[src/rtl/mult_product_accumulator.sv]
// Frame accumulator: sums FRAME_LEN unsigned 8-bit products, then holds the result on a valid/ready port.
// Define ACC_SATURATE_EN to clamp overflowing sums at 2^ACC_W-1 instead of wrapping.
module mult_product_accumulator #(
  parameter int ACC_W     = 12,
  parameter int FRAME_LEN = 4
) (
  input  logic             clk,
  input  logic             rst,
  input  logic [7:0]       p_in,
  input  logic             p_valid,
  output logic             p_ready,
  output logic [ACC_W-1:0] acc_out,
  output logic             acc_valid,
  input  logic             acc_ready,
  output logic             ovf,
  output logic             busy
);

`ifdef ACC_SATURATE_EN
  localparam bit SAT = 1'b1;
`else
  localparam bit SAT = 1'b0;
`endif

  localparam logic [3:0] LAST = 4'(FRAME_LEN - 1);

  typedef enum logic [1:0] {IDLE, ACCUM, DONE} state_t;

  state_t             state_q, state_d;
  logic [ACC_W-1:0]   sum_q, sum_d;
  logic [ACC_W-1:0]   acc_q, acc_d;
  logic [3:0]         cnt_q, cnt_d;
  logic               ovf_q, ovf_d;
  logic [ACC_W:0]     wide;

  function automatic logic [ACC_W:0] add_wide(input logic [ACC_W-1:0] s,
                                               input logic [7:0] p);
    return {1'b0, s} + {{(ACC_W-7){1'b0}}, p};
  endfunction

  // The carry bit of the widened sum decides between clamp and wrap.
  function automatic logic [ACC_W-1:0] sat_or_wrap(input logic [ACC_W:0] w);
    logic [ACC_W-1:0] r;
    r = w[ACC_W-1:0];
    if (SAT && w[ACC_W]) r = '1;
    return r;
  endfunction

  always_comb begin
    state_d = state_q;
    sum_d   = sum_q;
    acc_d   = acc_q;
    cnt_d   = cnt_q;
    ovf_d   = ovf_q;
    wide    = add_wide(sum_q, p_in);
    case (state_q)
      IDLE, ACCUM: begin
        if (p_valid) begin
          sum_d = sat_or_wrap(wide);
          ovf_d = ovf_q | wide[ACC_W];
          cnt_d = cnt_q + 4'd1;
          if (cnt_q == LAST) begin
            state_d = DONE;
            acc_d   = sat_or_wrap(wide);
          end else begin
            state_d = ACCUM;
          end
        end
      end
      DONE: begin
        if (acc_ready) begin
          state_d = IDLE;
          sum_d   = '0;
          cnt_d   = '0;
          ovf_d   = 1'b0;
        end
      end
      default: state_d = IDLE;
    endcase
  end

  always_ff @(posedge clk) begin
    if (rst) begin
      state_q <= IDLE;
      sum_q   <= '0;
      acc_q   <= '0;
      cnt_q   <= '0;
      ovf_q   <= 1'b0;
    end else begin
      state_q <= state_d;
      sum_q   <= sum_d;
      acc_q   <= acc_d;
      cnt_q   <= cnt_d;
      ovf_q   <= ovf_d;
    end
  end

  assign p_ready   = (state_q != DONE);
  assign acc_valid = (state_q == DONE);
  assign busy      = (state_q != IDLE);
  assign acc_out   = acc_q;
  assign ovf       = ovf_q;

endmodule

[config.mk]
export PLATFORM = asap7
export DESIGN_NAME = mult_product_accumulator
export DESIGN_NICKNAME = d
export VERILOG_FILES = /design/src/rtl/mult_product_accumulator.sv
export SDC_FILE = /design/constraint.sdc
export NUM_CORES = 1
export LEC_CHECK = 0
export ABC_AREA = 1
export BUFFER_PORTS_ARGS = -buffer_cell BUFx2_ASAP7_75t_R
export CORE_MARGIN = 1
export CORE_UTILIZATION = 40
export CORNER = BC
export DETAILED_ROUTE_END_ITERATION = 6
export GPL_TIMING_DRIVEN = 0
export MAX_ROUTING_LAYER = M5
export PLACE_DENSITY = 0.61
export SLEW_MARGIN = 20
export SYNTH_ARGS = -nofsm -noshare
export SYNTH_HDL_FRONTEND = slang
export SYNTH_SLANG_ARGS = --single-unit
[constraint.sdc]
# times in ps, capacitances in fF
create_clock -name clk -period 220 [get_ports clk]
set_input_delay 11 -clock clk [delete_from_list [all_inputs] [get_ports clk]]
set_output_delay 11 -clock clk [all_outputs]
set_load 3 [all_outputs]
==> reports/qor_table.md, run 1 <==
| Quantity | This run |
|---|---|
| PnR worst setup slack | 9.76 ps |
| Placement-stage cell area | 33.1 sq um |
| Final clock skew | 2.61 ps |
| Final Max Slew Viols | 0 |
| CTS max path bufs | 2 |
| Leak | 22.6 nW |
| Layout overhead on the synthesized area | 17.1% |
| Transition at the pin with the smallest max-transition slack | 46.5 ps |
| Reg clk slew, reported paths | 22 ps |
| Clock tree from TritonCTS | built |
| Via-to-Cell Ratio | 5.50 |
| Final weighted congestion in routability-driven placement | 0.579 |
| Largest fanout on the critical path | 4 |
| Highest clock rate | 4.76 GHz |
| Post-route setup TNS | 0 ps |
| Synthesized Nets | 265 |
| Count of unresolved DRC violations after routing | 0 |
| Share of the clock period used by the worst path | 95.6% |
| Fraction of final layout cells with drive strength greater than 1 | 35.6% |
| Number of nets in the layout | 305 |
| Total via count in the routed design | 1948 |
| Slew headroom | 85.5% |
| Register bit count reported by yosys | 31 |
| Number of distinct library cell variants in the gate-level netlist after synthesis | 30 |
| Cell with the most instances after synthesis | INVx1_ASAP7_75t_R |
| Core area | 71.4 sq um |
| First-pass GRT wire length | 839 um |
| RSZ-0062 raised after global routing | false |
| Number of buffers inserted during clock tree synthesis | 5 |
| Die Width | 10.6 um |
| Area contributors post-synth | DFFHQNx1_ASAP7_75t_R, NAND2x1_ASAP7_75t_R, AOI21x1_ASAP7_75t_R, INVx1_ASAP7_75t_R, OA21x2_ASAP7_75t_R |
| Root cell of the clock tree | BUFx2_ASAP7_75t_R |
| Shortest clock period the worst path allows after layout | 210 ps |
| Part of the Yosys area used for sequential elements | 30.8% |
| Num rows | 31 |
| Cells after synthesis | 252 |
| Number of routed nets with antenna violations | 0 |
| Area of the die | 112 sq um |
| I/O pin total | 28 |
| Number of synthesis warnings | 1 |
| Outcome | finished, final reports clean |
| Class of the most critical setup path | flip-flop to flip-flop |
| Final hold slack | 4.63 ps |
| Overall routed net length | 497 um |
| Data arrival time of the critical path | 237 ps |
| Initial core utilization | 41.1% |
| Share of flip-flops with an asynchronous set or reset after synthesis | 0% |
| Nature of the critical path endpoint | flip-flop |
| Type of the tightest min-delay check | input port to flip-flop |
| Detailed Place HPWL | 401 um |
| Routed WL per cell | 1.40 um |
| Hold Fails Final Rpt | 0 |
| Data required time of the critical path | 247 ps |
| Number of violations of the max-capacitance limit | 0 |
| Number of detailed-routing iterations run before antenna repair | 4 |
| Critical Path Start Type | flip-flop |
| Pwr Density | 15900 nW/um^2 |
| Number of clock sinks | 31 |
| Worst skew pair latency | 37 ps |
| H-tree Lvls | 2 |
| Mean area per synthesized cell | 0.116 sq um |
| Total routing resource utilization after global routing | 7.66% |
| Die H | 10.6 um |
| Peak ir drop on the vdd network | 2900 uV |
| Setup WS pre-CTS | 2.08 ps |
| Initial detailed-routing violation count | 24 |
| Share of the synthesized area in the top cell type | 30.8% |
| Vias in the first global route | 1923 |
| Synth top cells by count | INVx1_ASAP7_75t_R, NAND2x1_ASAP7_75t_R, DFFHQNx1_ASAP7_75t_R |
| Largest net degree at the start of global routing | 11 |
| Most used flip-flop cell after synthesis | DFFHQNx1_ASAP7_75t_R |
| Buffers added on ports | 27 |
| # setup viols final | 0 |
| Cell type contributing the most total cell area after synthesis | DFFHQNx1_ASAP7_75t_R |
| Final design instance area without fill | 34.3 sq um |
| Number of antenna diodes | 0 |
| Congestion Overflow GR | 0 |
| Post-Synthesis Cell Area | 29.3 sq um |
[worst paths after layout]
| kind | cells past startpoint | slack [ps] | endpoint | startpoint |
|---|---|---|---|---|
| setup reg to reg | 9 | 10 | sum_q[6] | sum_q[0] |
| setup / recovery | 9 | 10 | sum_q[6] | sum_q[0] |
| hold / removal | 4 | 5 | state_q[1] | acc_ready |
| hold reg to reg | 1 | 37 | ovf | ovf |
[flip-flops by register name (all words and copies together) (netlist names)]
name     flops
acc_out     12
sum_q       12
cnt_q        4
state_q      2
ovf          1
[report_power, final]
part / switching [mW] / internal, mW / total (mW) / leakage (nW)
sequential: 0.0126 / 0.227 / 0.240 / 5.16
combinational: 0.0889 / 0.0722 / 0.161 / 16.9
clock: 0.0742 / 0.0721 / 0.146 / 0.533
total: 0.176 / 0.371 / 0.547 / 22.6
[metal layers]
metal  track usage, %  share of wire [%]  routed length (um)  vias to the layer above
M1                  -                  -                   -                      850
M2               13.0                 43                 215                     1009
M3               11.3                 46                 229                       68
M4               2.01                6.2                  31                       21
M5               2.39                4.0                  20                        0
M6                  -                  0                   0                        0
M7                  -                  0                   0                        -
[critical path, cell delays in order (launching register included)]
cell and delay [ps]:
DFFHQNx2_ASAP7_75t_R 51, NOR2x1_ASAP7_75t_R 15, FAx1_ASAP7_75t_R 24, INVx1_ASAP7_75t_R 12
NAND3x1_ASAP7_75t_R 16, AOI21x1_ASAP7_75t_R 16, AO21x1_ASAP7_75t_R 21, XOR2x2_ASAP7_75t_R 26
NAND2x1_ASAP7_75t_R 8, AOI21x1_ASAP7_75t_R 9
[final cells by class]
class                   instances  area [sq um]
multi-input cells             158          17.1
fillers                       402          37.1
repair buffers                 33          2.45
well taps                      62          1.81
inverters                      58          2.71
plain buffers                   5         0.496
flip-flops and latches         31          9.07
clock buffers                   7         0.714
[what timing repair did]
| item | in CTS | in global routing |
|---|---|---|
| hold buffers | 3 | 0 |
| endpoints found under the setup margin | 0 | 6 |
| resized for setup | 0 | 2 |
| setup buffers | 0 | 3 |
| hold endpoints to repair | 2 | 0 |
[cell families after synthesis]
kind of cell | share of synthesized area [%]
adders and majority gates | 0.696
buffers and inverters | 10.9
xor gates and xnor gates | 7.96
AOI/OAI and AO/OA | 23.2
and+or+nand+nor | 26.4
DFF | 30.8
[metrics by stage]
step	utilization (%)	std cells	total power [mW]
final	48.1	354	0.547
after CTS	47.7	351	0.549
after detailed placement	46.3	341	0.405
after floorplan	-	252	0.381
after global routing	48.1	354	0.565
after global placement	46.3	341	0.404
[layout by cell type (no fill, tap or decap), drive strengths merged]
cell type	count
OA21	19
AND3	4
OAI21	8
OR2	1
OA211	1
AO32	3
XOR2	8
AO21	8
OR4	1
AOI22	2
FA	1
NOR2	18
BUF	45
NOR3	1
AND2	14
XNOR2	6
DFFHQN	31
OAI22	1
NAND3	4
AND4	2
AOI21	20
INV	58
NAND2	36
No activity file was read; power rests on OpenSTA's default activity.
==> inputs of run 2 (changes only) <==
clock period = 270 ps   (was 220 ps; I/O delays follow)
==> run 2 against run 1 <==
  * Global-route usage hardly changed
  * Utilization shrank 0.51 points
  * Wire length decreased by 0.60%
  * Largest cell class unchanged
  * Via count is 0.51% lower
  * Cell count decreased by 1.1%
  * Critical path depth did not move
  * Clock power shrank 18%
  * Sequential share of layout area is 0.20 points higher
  * Die area stayed put
  * Clock skew about the same
  * Combinational power decreased by 21%
==> reports/qor_table.md, run 2 (synthesized netlist as in run 1, its figures left out) <==
| Quantity | This run |
|---|---|
| Data arrival time of the critical path | 244 ps |
| Critical Path Start Type | flip-flop |
| Worst R2R End | sum_q[8] |
| Worst skew pair latency | 37 ps |
| Largest net degree at the start of global routing | 11 |
| Shortest clock period the worst path allows after layout | 218 ps |
| Worst min-delay path startpoint | rst |
| Data required time of the critical path | 296 ps |
| Number of buffers inserted during clock tree synthesis | 5 |
| Reg clk slew, reported paths | 23 ps |
| Setup bufs post-CTS | 0 |
| Class of the most critical setup path | flip-flop to flip-flop |
| CTS max path bufs | 2 |
| Outcome | finished, final reports clean |
| Number of violations of the max-capacitance limit | 0 |
| I/O pin total | 28 |
| Core area | 71.4 sq um |
| Highest clock rate | 4.59 GHz |
| Count of unresolved DRC violations after routing | 0 |
| Total of fill cells in the finished design | 401 |
| RSZ-0062 raised after global routing | false |
| Pwr Density | 13000 nW/um^2 |
| Area of the die | 112 sq um |
| Clock tree from TritonCTS | built |
| Routed WL per cell | 1.41 um |
| Total routing resource utilization after global routing | 7.65% |
| H-tree Lvls | 2 |
| Reg-to-Reg Start | sum_q[1] |
| Final clock skew | 2.62 ps |
| Root cell of the clock tree | BUFx2_ASAP7_75t_R |
| Number of antenna diodes | 0 |
| Final design instance area without fill | 34.0 sq um |
| Fraction of final layout cells with drive strength greater than 1 | 34.0% |
| First-pass GRT wire length | 836 um |
| Initial detailed-routing violation count | 30 |
| Initial core utilization | 41.1% |
| Number of nets in the layout | 301 |
| Final weighted congestion in routability-driven placement | 0.579 |
| Peak ir drop on the vdd network | 2360 uV |
| Type of the tightest min-delay check | input port to flip-flop |
| Depth of the worst register-to-register path | 9 |
| Setup WS pre-CTS | 52.1 ps |
| Detailed Place HPWL | 401 um |
| Share of the clock period used by the worst path | 80.7% |
| Largest fanout on the critical path | 4 |
| Final hold slack | 3.14 ps |
| R2R Setup Slk | 52 ps |
| PnR worst setup slack | 52.2 ps |
| Commonest cells after routing, fill and taps aside | INVx1_ASAP7_75t_R, BUFx2_ASAP7_75t_R, NAND2x1_ASAP7_75t_R |
| Hold Fails Final Rpt | 0 |
| Depth of the worst hold-timing path | 4 |
| Number of clock sinks | 31 |
| Leading cell type in the layout, fill and taps excluded | INVx1_ASAP7_75t_R |
| Final Max Slew Viols | 0 |
| Die H | 10.6 um |
| Congestion Overflow GR | 0 |
| Leak | 22.1 nW |
| Layout overhead on the synthesized area | 15.8% |
| Die Width | 10.6 um |
| Num rows | 31 |
| Transition at the pin with the smallest max-transition slack | 45.8 ps |
| Vias in the first global route | 1919 |
| End point of the most critical hold path | acc_out[4] |
| Via-to-Cell Ratio | 5.54 |
| Post-CTS Resized | 0 |
| Placement-stage cell area | 33.1 sq um |
| Nature of the critical path endpoint | flip-flop |
| Buffers added on ports | 27 |
| Overall routed net length | 494 um |
| Post-route setup TNS | 0 ps |
| Total via count in the routed design | 1938 |
| Slew headroom | 85.7% |
| Number of detailed-routing iterations run before antenna repair | 4 |
| Number of routed nets with antenna violations | 0 |
| # setup viols final | 0 |
[run 2: cell types whose count changed in the layout (fill, tap and decap cells not counted)]
cell	previous run	this run
BUFx3_ASAP7_75t_R	3	0
DFFHQNx2_ASAP7_75t_R	2	0
DFFHQNx1_ASAP7_75t_R	29	31
BUFx2_ASAP7_75t_R	37	36
[run 2: layout make-up]
class                      instances  area (sq um)  area share [%]
multi-input combinational        158          17.1            50.3
inverter                          58          2.71            7.99
tap                               62          1.81            5.32
clock buffer                       7         0.714            2.10
timing repair buffer              29          2.11            6.23
buffer                             5         0.496            1.46
sequential                        31          9.04            26.6
[run 2: metrics by stage]
stage               util [%]  std cells  power, mW
floorplan                  -        252      0.311
global placement        46.3        341      0.329
detailed placement      46.3        341      0.330
CTS                     47.6        350      0.447
global route            47.6        350      0.457
finish                  47.6        350      0.442
[run 2: repair_timing]
item	in CTS	in global routing
hold buffers	2	0
setup endpoints to repair	0	0
hold endpoints to repair	2	0
[run 2: power by group]
part / leakage [nW] / total (mW) / switching (mW) / internal (mW)
sequential: 5.07 / 0.195 / 0.0109 / 0.185
combinational: 16.5 / 0.127 / 0.0713 / 0.0560
clock: 0.533 / 0.119 / 0.0604 / 0.0587
[run 2: metal layers]
layer / track usage, % / vias to the layer above / wire length, um
M3: 11.3 / 55 / 227
M6: - / 0 / 0
M7: - / - / 0
M4: 2.01 / 23 / 29
M2: 13.0 / 1018 / 216
M5: 2.39 / 0 / 20
M1: - / 842 / -
[run 2: worst max path at each step]
stage	start	cells after the start	end
final	sum_q[1]	9	sum_q[8]
after global routing	sum_q[1]	9	sum_q[8]
after CTS	sum_q[1]	9	sum_q[8]
after detailed placement	sum_q[1]	8	acc_out[8]
after global placement	sum_q[1]	8	acc_out[8]
after floorplan	sum_q[1]	8	acc_out[8]
[run 2: critical path, cell delays in order (launching register included)]
cell                  delay (ps)
DFFHQNx1_ASAP7_75t_R          54
INVx2_ASAP7_75t_R             15
FAx1_ASAP7_75t_R              26
INVx1_ASAP7_75t_R             12
NAND3x1_ASAP7_75t_R           16
AOI21x1_ASAP7_75t_R           16
AOI21x1_ASAP7_75t_R           24
XOR2x1_ASAP7_75t_R            23
NAND2x1_ASAP7_75t_R            9
AOI21x1_ASAP7_75t_R            9
==> inputs of run 3 (changes only) <==
ABC_AREA = 0   (was 1)
PLACE_DENSITY = 0.64   (was 0.61)
clock period = 198 ps   (was 270 ps; I/O delays follow)
==> run 3 against run 2 <==
  * The run now ends with negative setup slack unresolved
  * Total power up 36%
  * Critical path depth unchanged
  * Sequential cell count unchanged
  * Synthesized cell count down 5.6%
  * Sequential power up 33%
  * Highest routed layer unchanged
==> reports/qor_table.md, run 3 <==
| Quantity | This run |
|---|---|
| Critical Path Start Type | flip-flop |
| RSZ-0062 raised after global routing | true |
| Share of flip-flops with an asynchronous set or reset after synthesis | 0% |
| Final clock skew | 3.55 ps |
| Part of the Yosys area used for sequential elements | 31.6% |
| Num rows | 31 |
| Class of the most critical setup path | flip-flop to flip-flop |
| Maximum single-stage delay on the critical path | 42 ps |
| Worst skew pair latency | 38 ps |
| Mean area per synthesized cell | 0.120 sq um |
| Number of distinct library cell variants in the gate-level netlist after synthesis | 37 |
| Congestion Overflow GR | 0 |
| Outcome | finished, violations left |
| Cells after synthesis | 238 |
| Number of violations of the max-capacitance limit | 0 |
| Nature of the critical path endpoint | flip-flop |
| Worst path top cell family by delay | adder cells |
| Buffers added on ports | 26 |
| Worst R2R End | acc_out[8] |
| Peak ir drop on the vdd network | 3980 uV |
| Via-to-Cell Ratio | 6.43 |
| Pwr Density | 17600 nW/um^2 |
| Hold Fails Final Rpt | 0 |
| Largest net degree at the start of global routing | 11 |
| Number of nets in the layout | 296 |
| Slew headroom | 80.3% |
| Largest fanout on the critical path | 6 |
| Die H | 10.5 um |
| Depth of the worst hold-timing path | 4 |
| Root cell of the clock tree | BUFx2_ASAP7_75t_R |
| Crit. path cell count | 9 |
| Total routing resource utilization after global routing | 8.53% |
| Initial core utilization | 40.6% |
| Data arrival time of the critical path | 260 ps |
| R2R Setup Slk | -31 ps |
| Share of the synthesized area in the top cell type | 31.6% |
| Leak | 23.2 nW |
| Worst min-delay path startpoint | acc_ready |
| Type of the tightest min-delay check | input port to flip-flop |
| Routed WL per cell | 1.66 um |
| Number of clock sinks | 31 |
| Die Width | 10.5 um |
| End point of the most critical hold path | state_q[1] |
| Most used flip-flop cell after synthesis | DFFHQNx1_ASAP7_75t_R |
| Cell type contributing the most total cell area after synthesis | DFFHQNx1_ASAP7_75t_R |
| Critical path, cell by cell | INVx1 -> AND2x2 -> FAx1 -> INVx1 -> MAJx2 -> MAJx2 -> AOI221x1 -> XNOR2x2 -> OA21x2 |
| Cell with the largest stage delay on the worst path | DFFHQNx1_ASAP7_75t_R |
| Detailed Place HPWL | 416 um |
| Fin util | 48.4% |
| H-tree Lvls | 2 |
| Number of buffers inserted during clock tree synthesis | 5 |
| Overall routed net length | 576 um |
| Violations in the final reports | negative setup slack |
| Initial detailed-routing violation count | 54 |
| Area contributors post-synth | DFFHQNx1_ASAP7_75t_R, AND2x2_ASAP7_75t_R, OR3x1_ASAP7_75t_R, INVx1_ASAP7_75t_R, AND3x1_ASAP7_75t_R |
| Post-Synthesis Cell Area | 28.6 sq um |
| Vias in the first global route | 2081 |
| Register bit count reported by yosys | 31 |
| I/O pin total | 28 |
| Number of detailed-routing iterations run before antenna repair | 3 |
| Shortest clock period the worst path allows after layout | 229 ps |
| Cell count after placement | 326 |
| Reg-to-Reg Start | sum_q[0] |
| # setup viols final | 12 |
| Transition at the pin with the smallest max-transition slack | 63.2 ps |
| Share of the clock period used by the worst path | 116% |
| Fraction of final layout cells with drive strength greater than 1 | 43.7% |
| Area of the die | 109 sq um |
| Data required time of the critical path | 228 ps |
| Final weighted congestion in routability-driven placement | 0.571 |
| PnR worst setup slack | -31.4 ps |
| Core area | 70.5 sq um |
| Commonest cells after routing, fill and taps aside | BUFx2_ASAP7_75t_R, INVx1_ASAP7_75t_R, DFFHQNx1_ASAP7_75t_R |
| Leading cell type in the layout, fill and taps excluded | BUFx2_ASAP7_75t_R |
| Layout overhead on the synthesized area | 19.3% |
| Final cell count without fillers | 346 |
| Number of synthesis warnings | 1 |
| Final Max Slew Viols | 0 |
| Number of routed nets with antenna violations | 0 |
| Combined buffer and inverter count along the critical path | 2 |
| Synth top cells by count | INVx1_ASAP7_75t_R, DFFHQNx1_ASAP7_75t_R, AND2x2_ASAP7_75t_R |
| Number of antenna diodes | 0 |
| Count of unresolved DRC violations after routing | 0 |
| Highest clock rate | 4.36 GHz |
| Reg clk slew, reported paths | 24 ps |
| Depth of the worst register-to-register path | 9 |
| Clock tree from TritonCTS | built |
| Synthesized Nets | 251 |
| Total via count in the routed design | 2225 |
| First-pass GRT wire length | 931 um |
| Cell with the most instances after synthesis | INVx1_ASAP7_75t_R |
| CTS max path bufs | 2 |
run 3: changes by cell type after synthesis, moves of 6 or more:
cell	before	now
INVx2_ASAP7_75t_R	10	4
OA21x2_ASAP7_75t_R	19	9
NOR2x1_ASAP7_75t_R	18	8
OR3x1_ASAP7_75t_R	0	17
BUFx2_ASAP7_75t_R	2	12
OA211x2_ASAP7_75t_R	1	9
INVx1_ASAP7_75t_R	47	33
OAI21x1_ASAP7_75t_R	8	1
AOI21x1_ASAP7_75t_R	20	4
NAND2x1_ASAP7_75t_R	33	13
AND3x1_ASAP7_75t_R	4	14
run 3: report_power, final:
part / switching, mW / internal (mW)
clock network: 0.0872 / 0.0827
registers: 0.00889 / 0.251
logic: 0.0848 / 0.0874
total: 0.181 / 0.421
run 3: repair_timing:
action,4_1_cts,5_1_grt
resized for setup,0,1
pin swaps,17,15
setup buffers,6,3
setup endpoints to repair,11,16
hold buffers,3,0
hold endpoints to repair,6,0
run 3: cells by family (layout without fill, tap and decap cells):
group                    after synthesis  in the layout  synth area share, %
buffers and inverters                 49             95                 8.92
adder cells (fa/ha/maj)                4              4                 2.09
AO/OA/AOI/OAI                         51             51                 21.2
XOR/XNOR                              13             13                 7.34
AND/OR/NAND/NOR                       90             90                 28.9
flip-flops                            31             31                 31.6
run 3: metal layers:
metal | GRT usage [%] | vias up | wire (um)
M1 | - | 911 | -
M2 | 14.8 | 1191 | 239
M3 | 12.9 | 107 | 278
M4 | 2.53 | 16 | 46
M5 | 1.64 | 0 | 12
M6 | - | 0 | 0
M7 | - | - | 0
run 3: how the worst max path moves through the flow:
stage / from / endpoint / slack [ps]
final: sum_q[0] / acc_out[8] / -31
after global routing: sum_q[0] / acc_out[8] / -36
after CTS: sum_q[0] / acc_out[8] / -29
after detailed placement: sum_q[0] / acc_out[10] / -48
after global placement: sum_q[0] / acc_out[8] / -48
after floorplan: sum_q[0] / acc_out[10] / -35
run 3: area by class of cell:
cell class	instances	area, sq um
plain buffers	12	0.875
repair buffers	38	2.90
inverters	37	1.68
well taps	62	1.81
fillers	385	36.4
clock buffers	7	0.714
flip-flops and latches	31	9.05
clock inverters	1	0.0729
multi-input cells	158	17.0
run 3: worst reg2reg max path: cells and delay by family, from the launching register on:
| family | cells | stage delay, ps |
|---|---|---|
| AO/OA/AOI/OAI | 2 | 46 |
| AND/OR/NAND/NOR | 1 | 18 |
| adder cells (fa/ha/maj) | 3 | 66 |
| buffers and inverters | 2 | 21 |
| XOR/XNOR | 1 | 29 |
| flip-flops | 1 | 42 |
run 3: metrics by stage:
step	cell area [sq um]	TNS (ps)	hold WS, ps	power (mW)	setup WS [ps]
4_1_cts	33.8	-220	5.75	0.602	-28.8
2_1_floorplan	28.6	-251	19.5	0.407	-35.0
5_1_grt	34.1	-320	7.57	0.617	-35.8
6_report	34.1	-251	7.80	0.602	-31.4
3_3_place_gp	32.3	-387	37.8	0.431	-47.8
3_5_place_dp	32.3	-394	38.2	0.431	-47.9
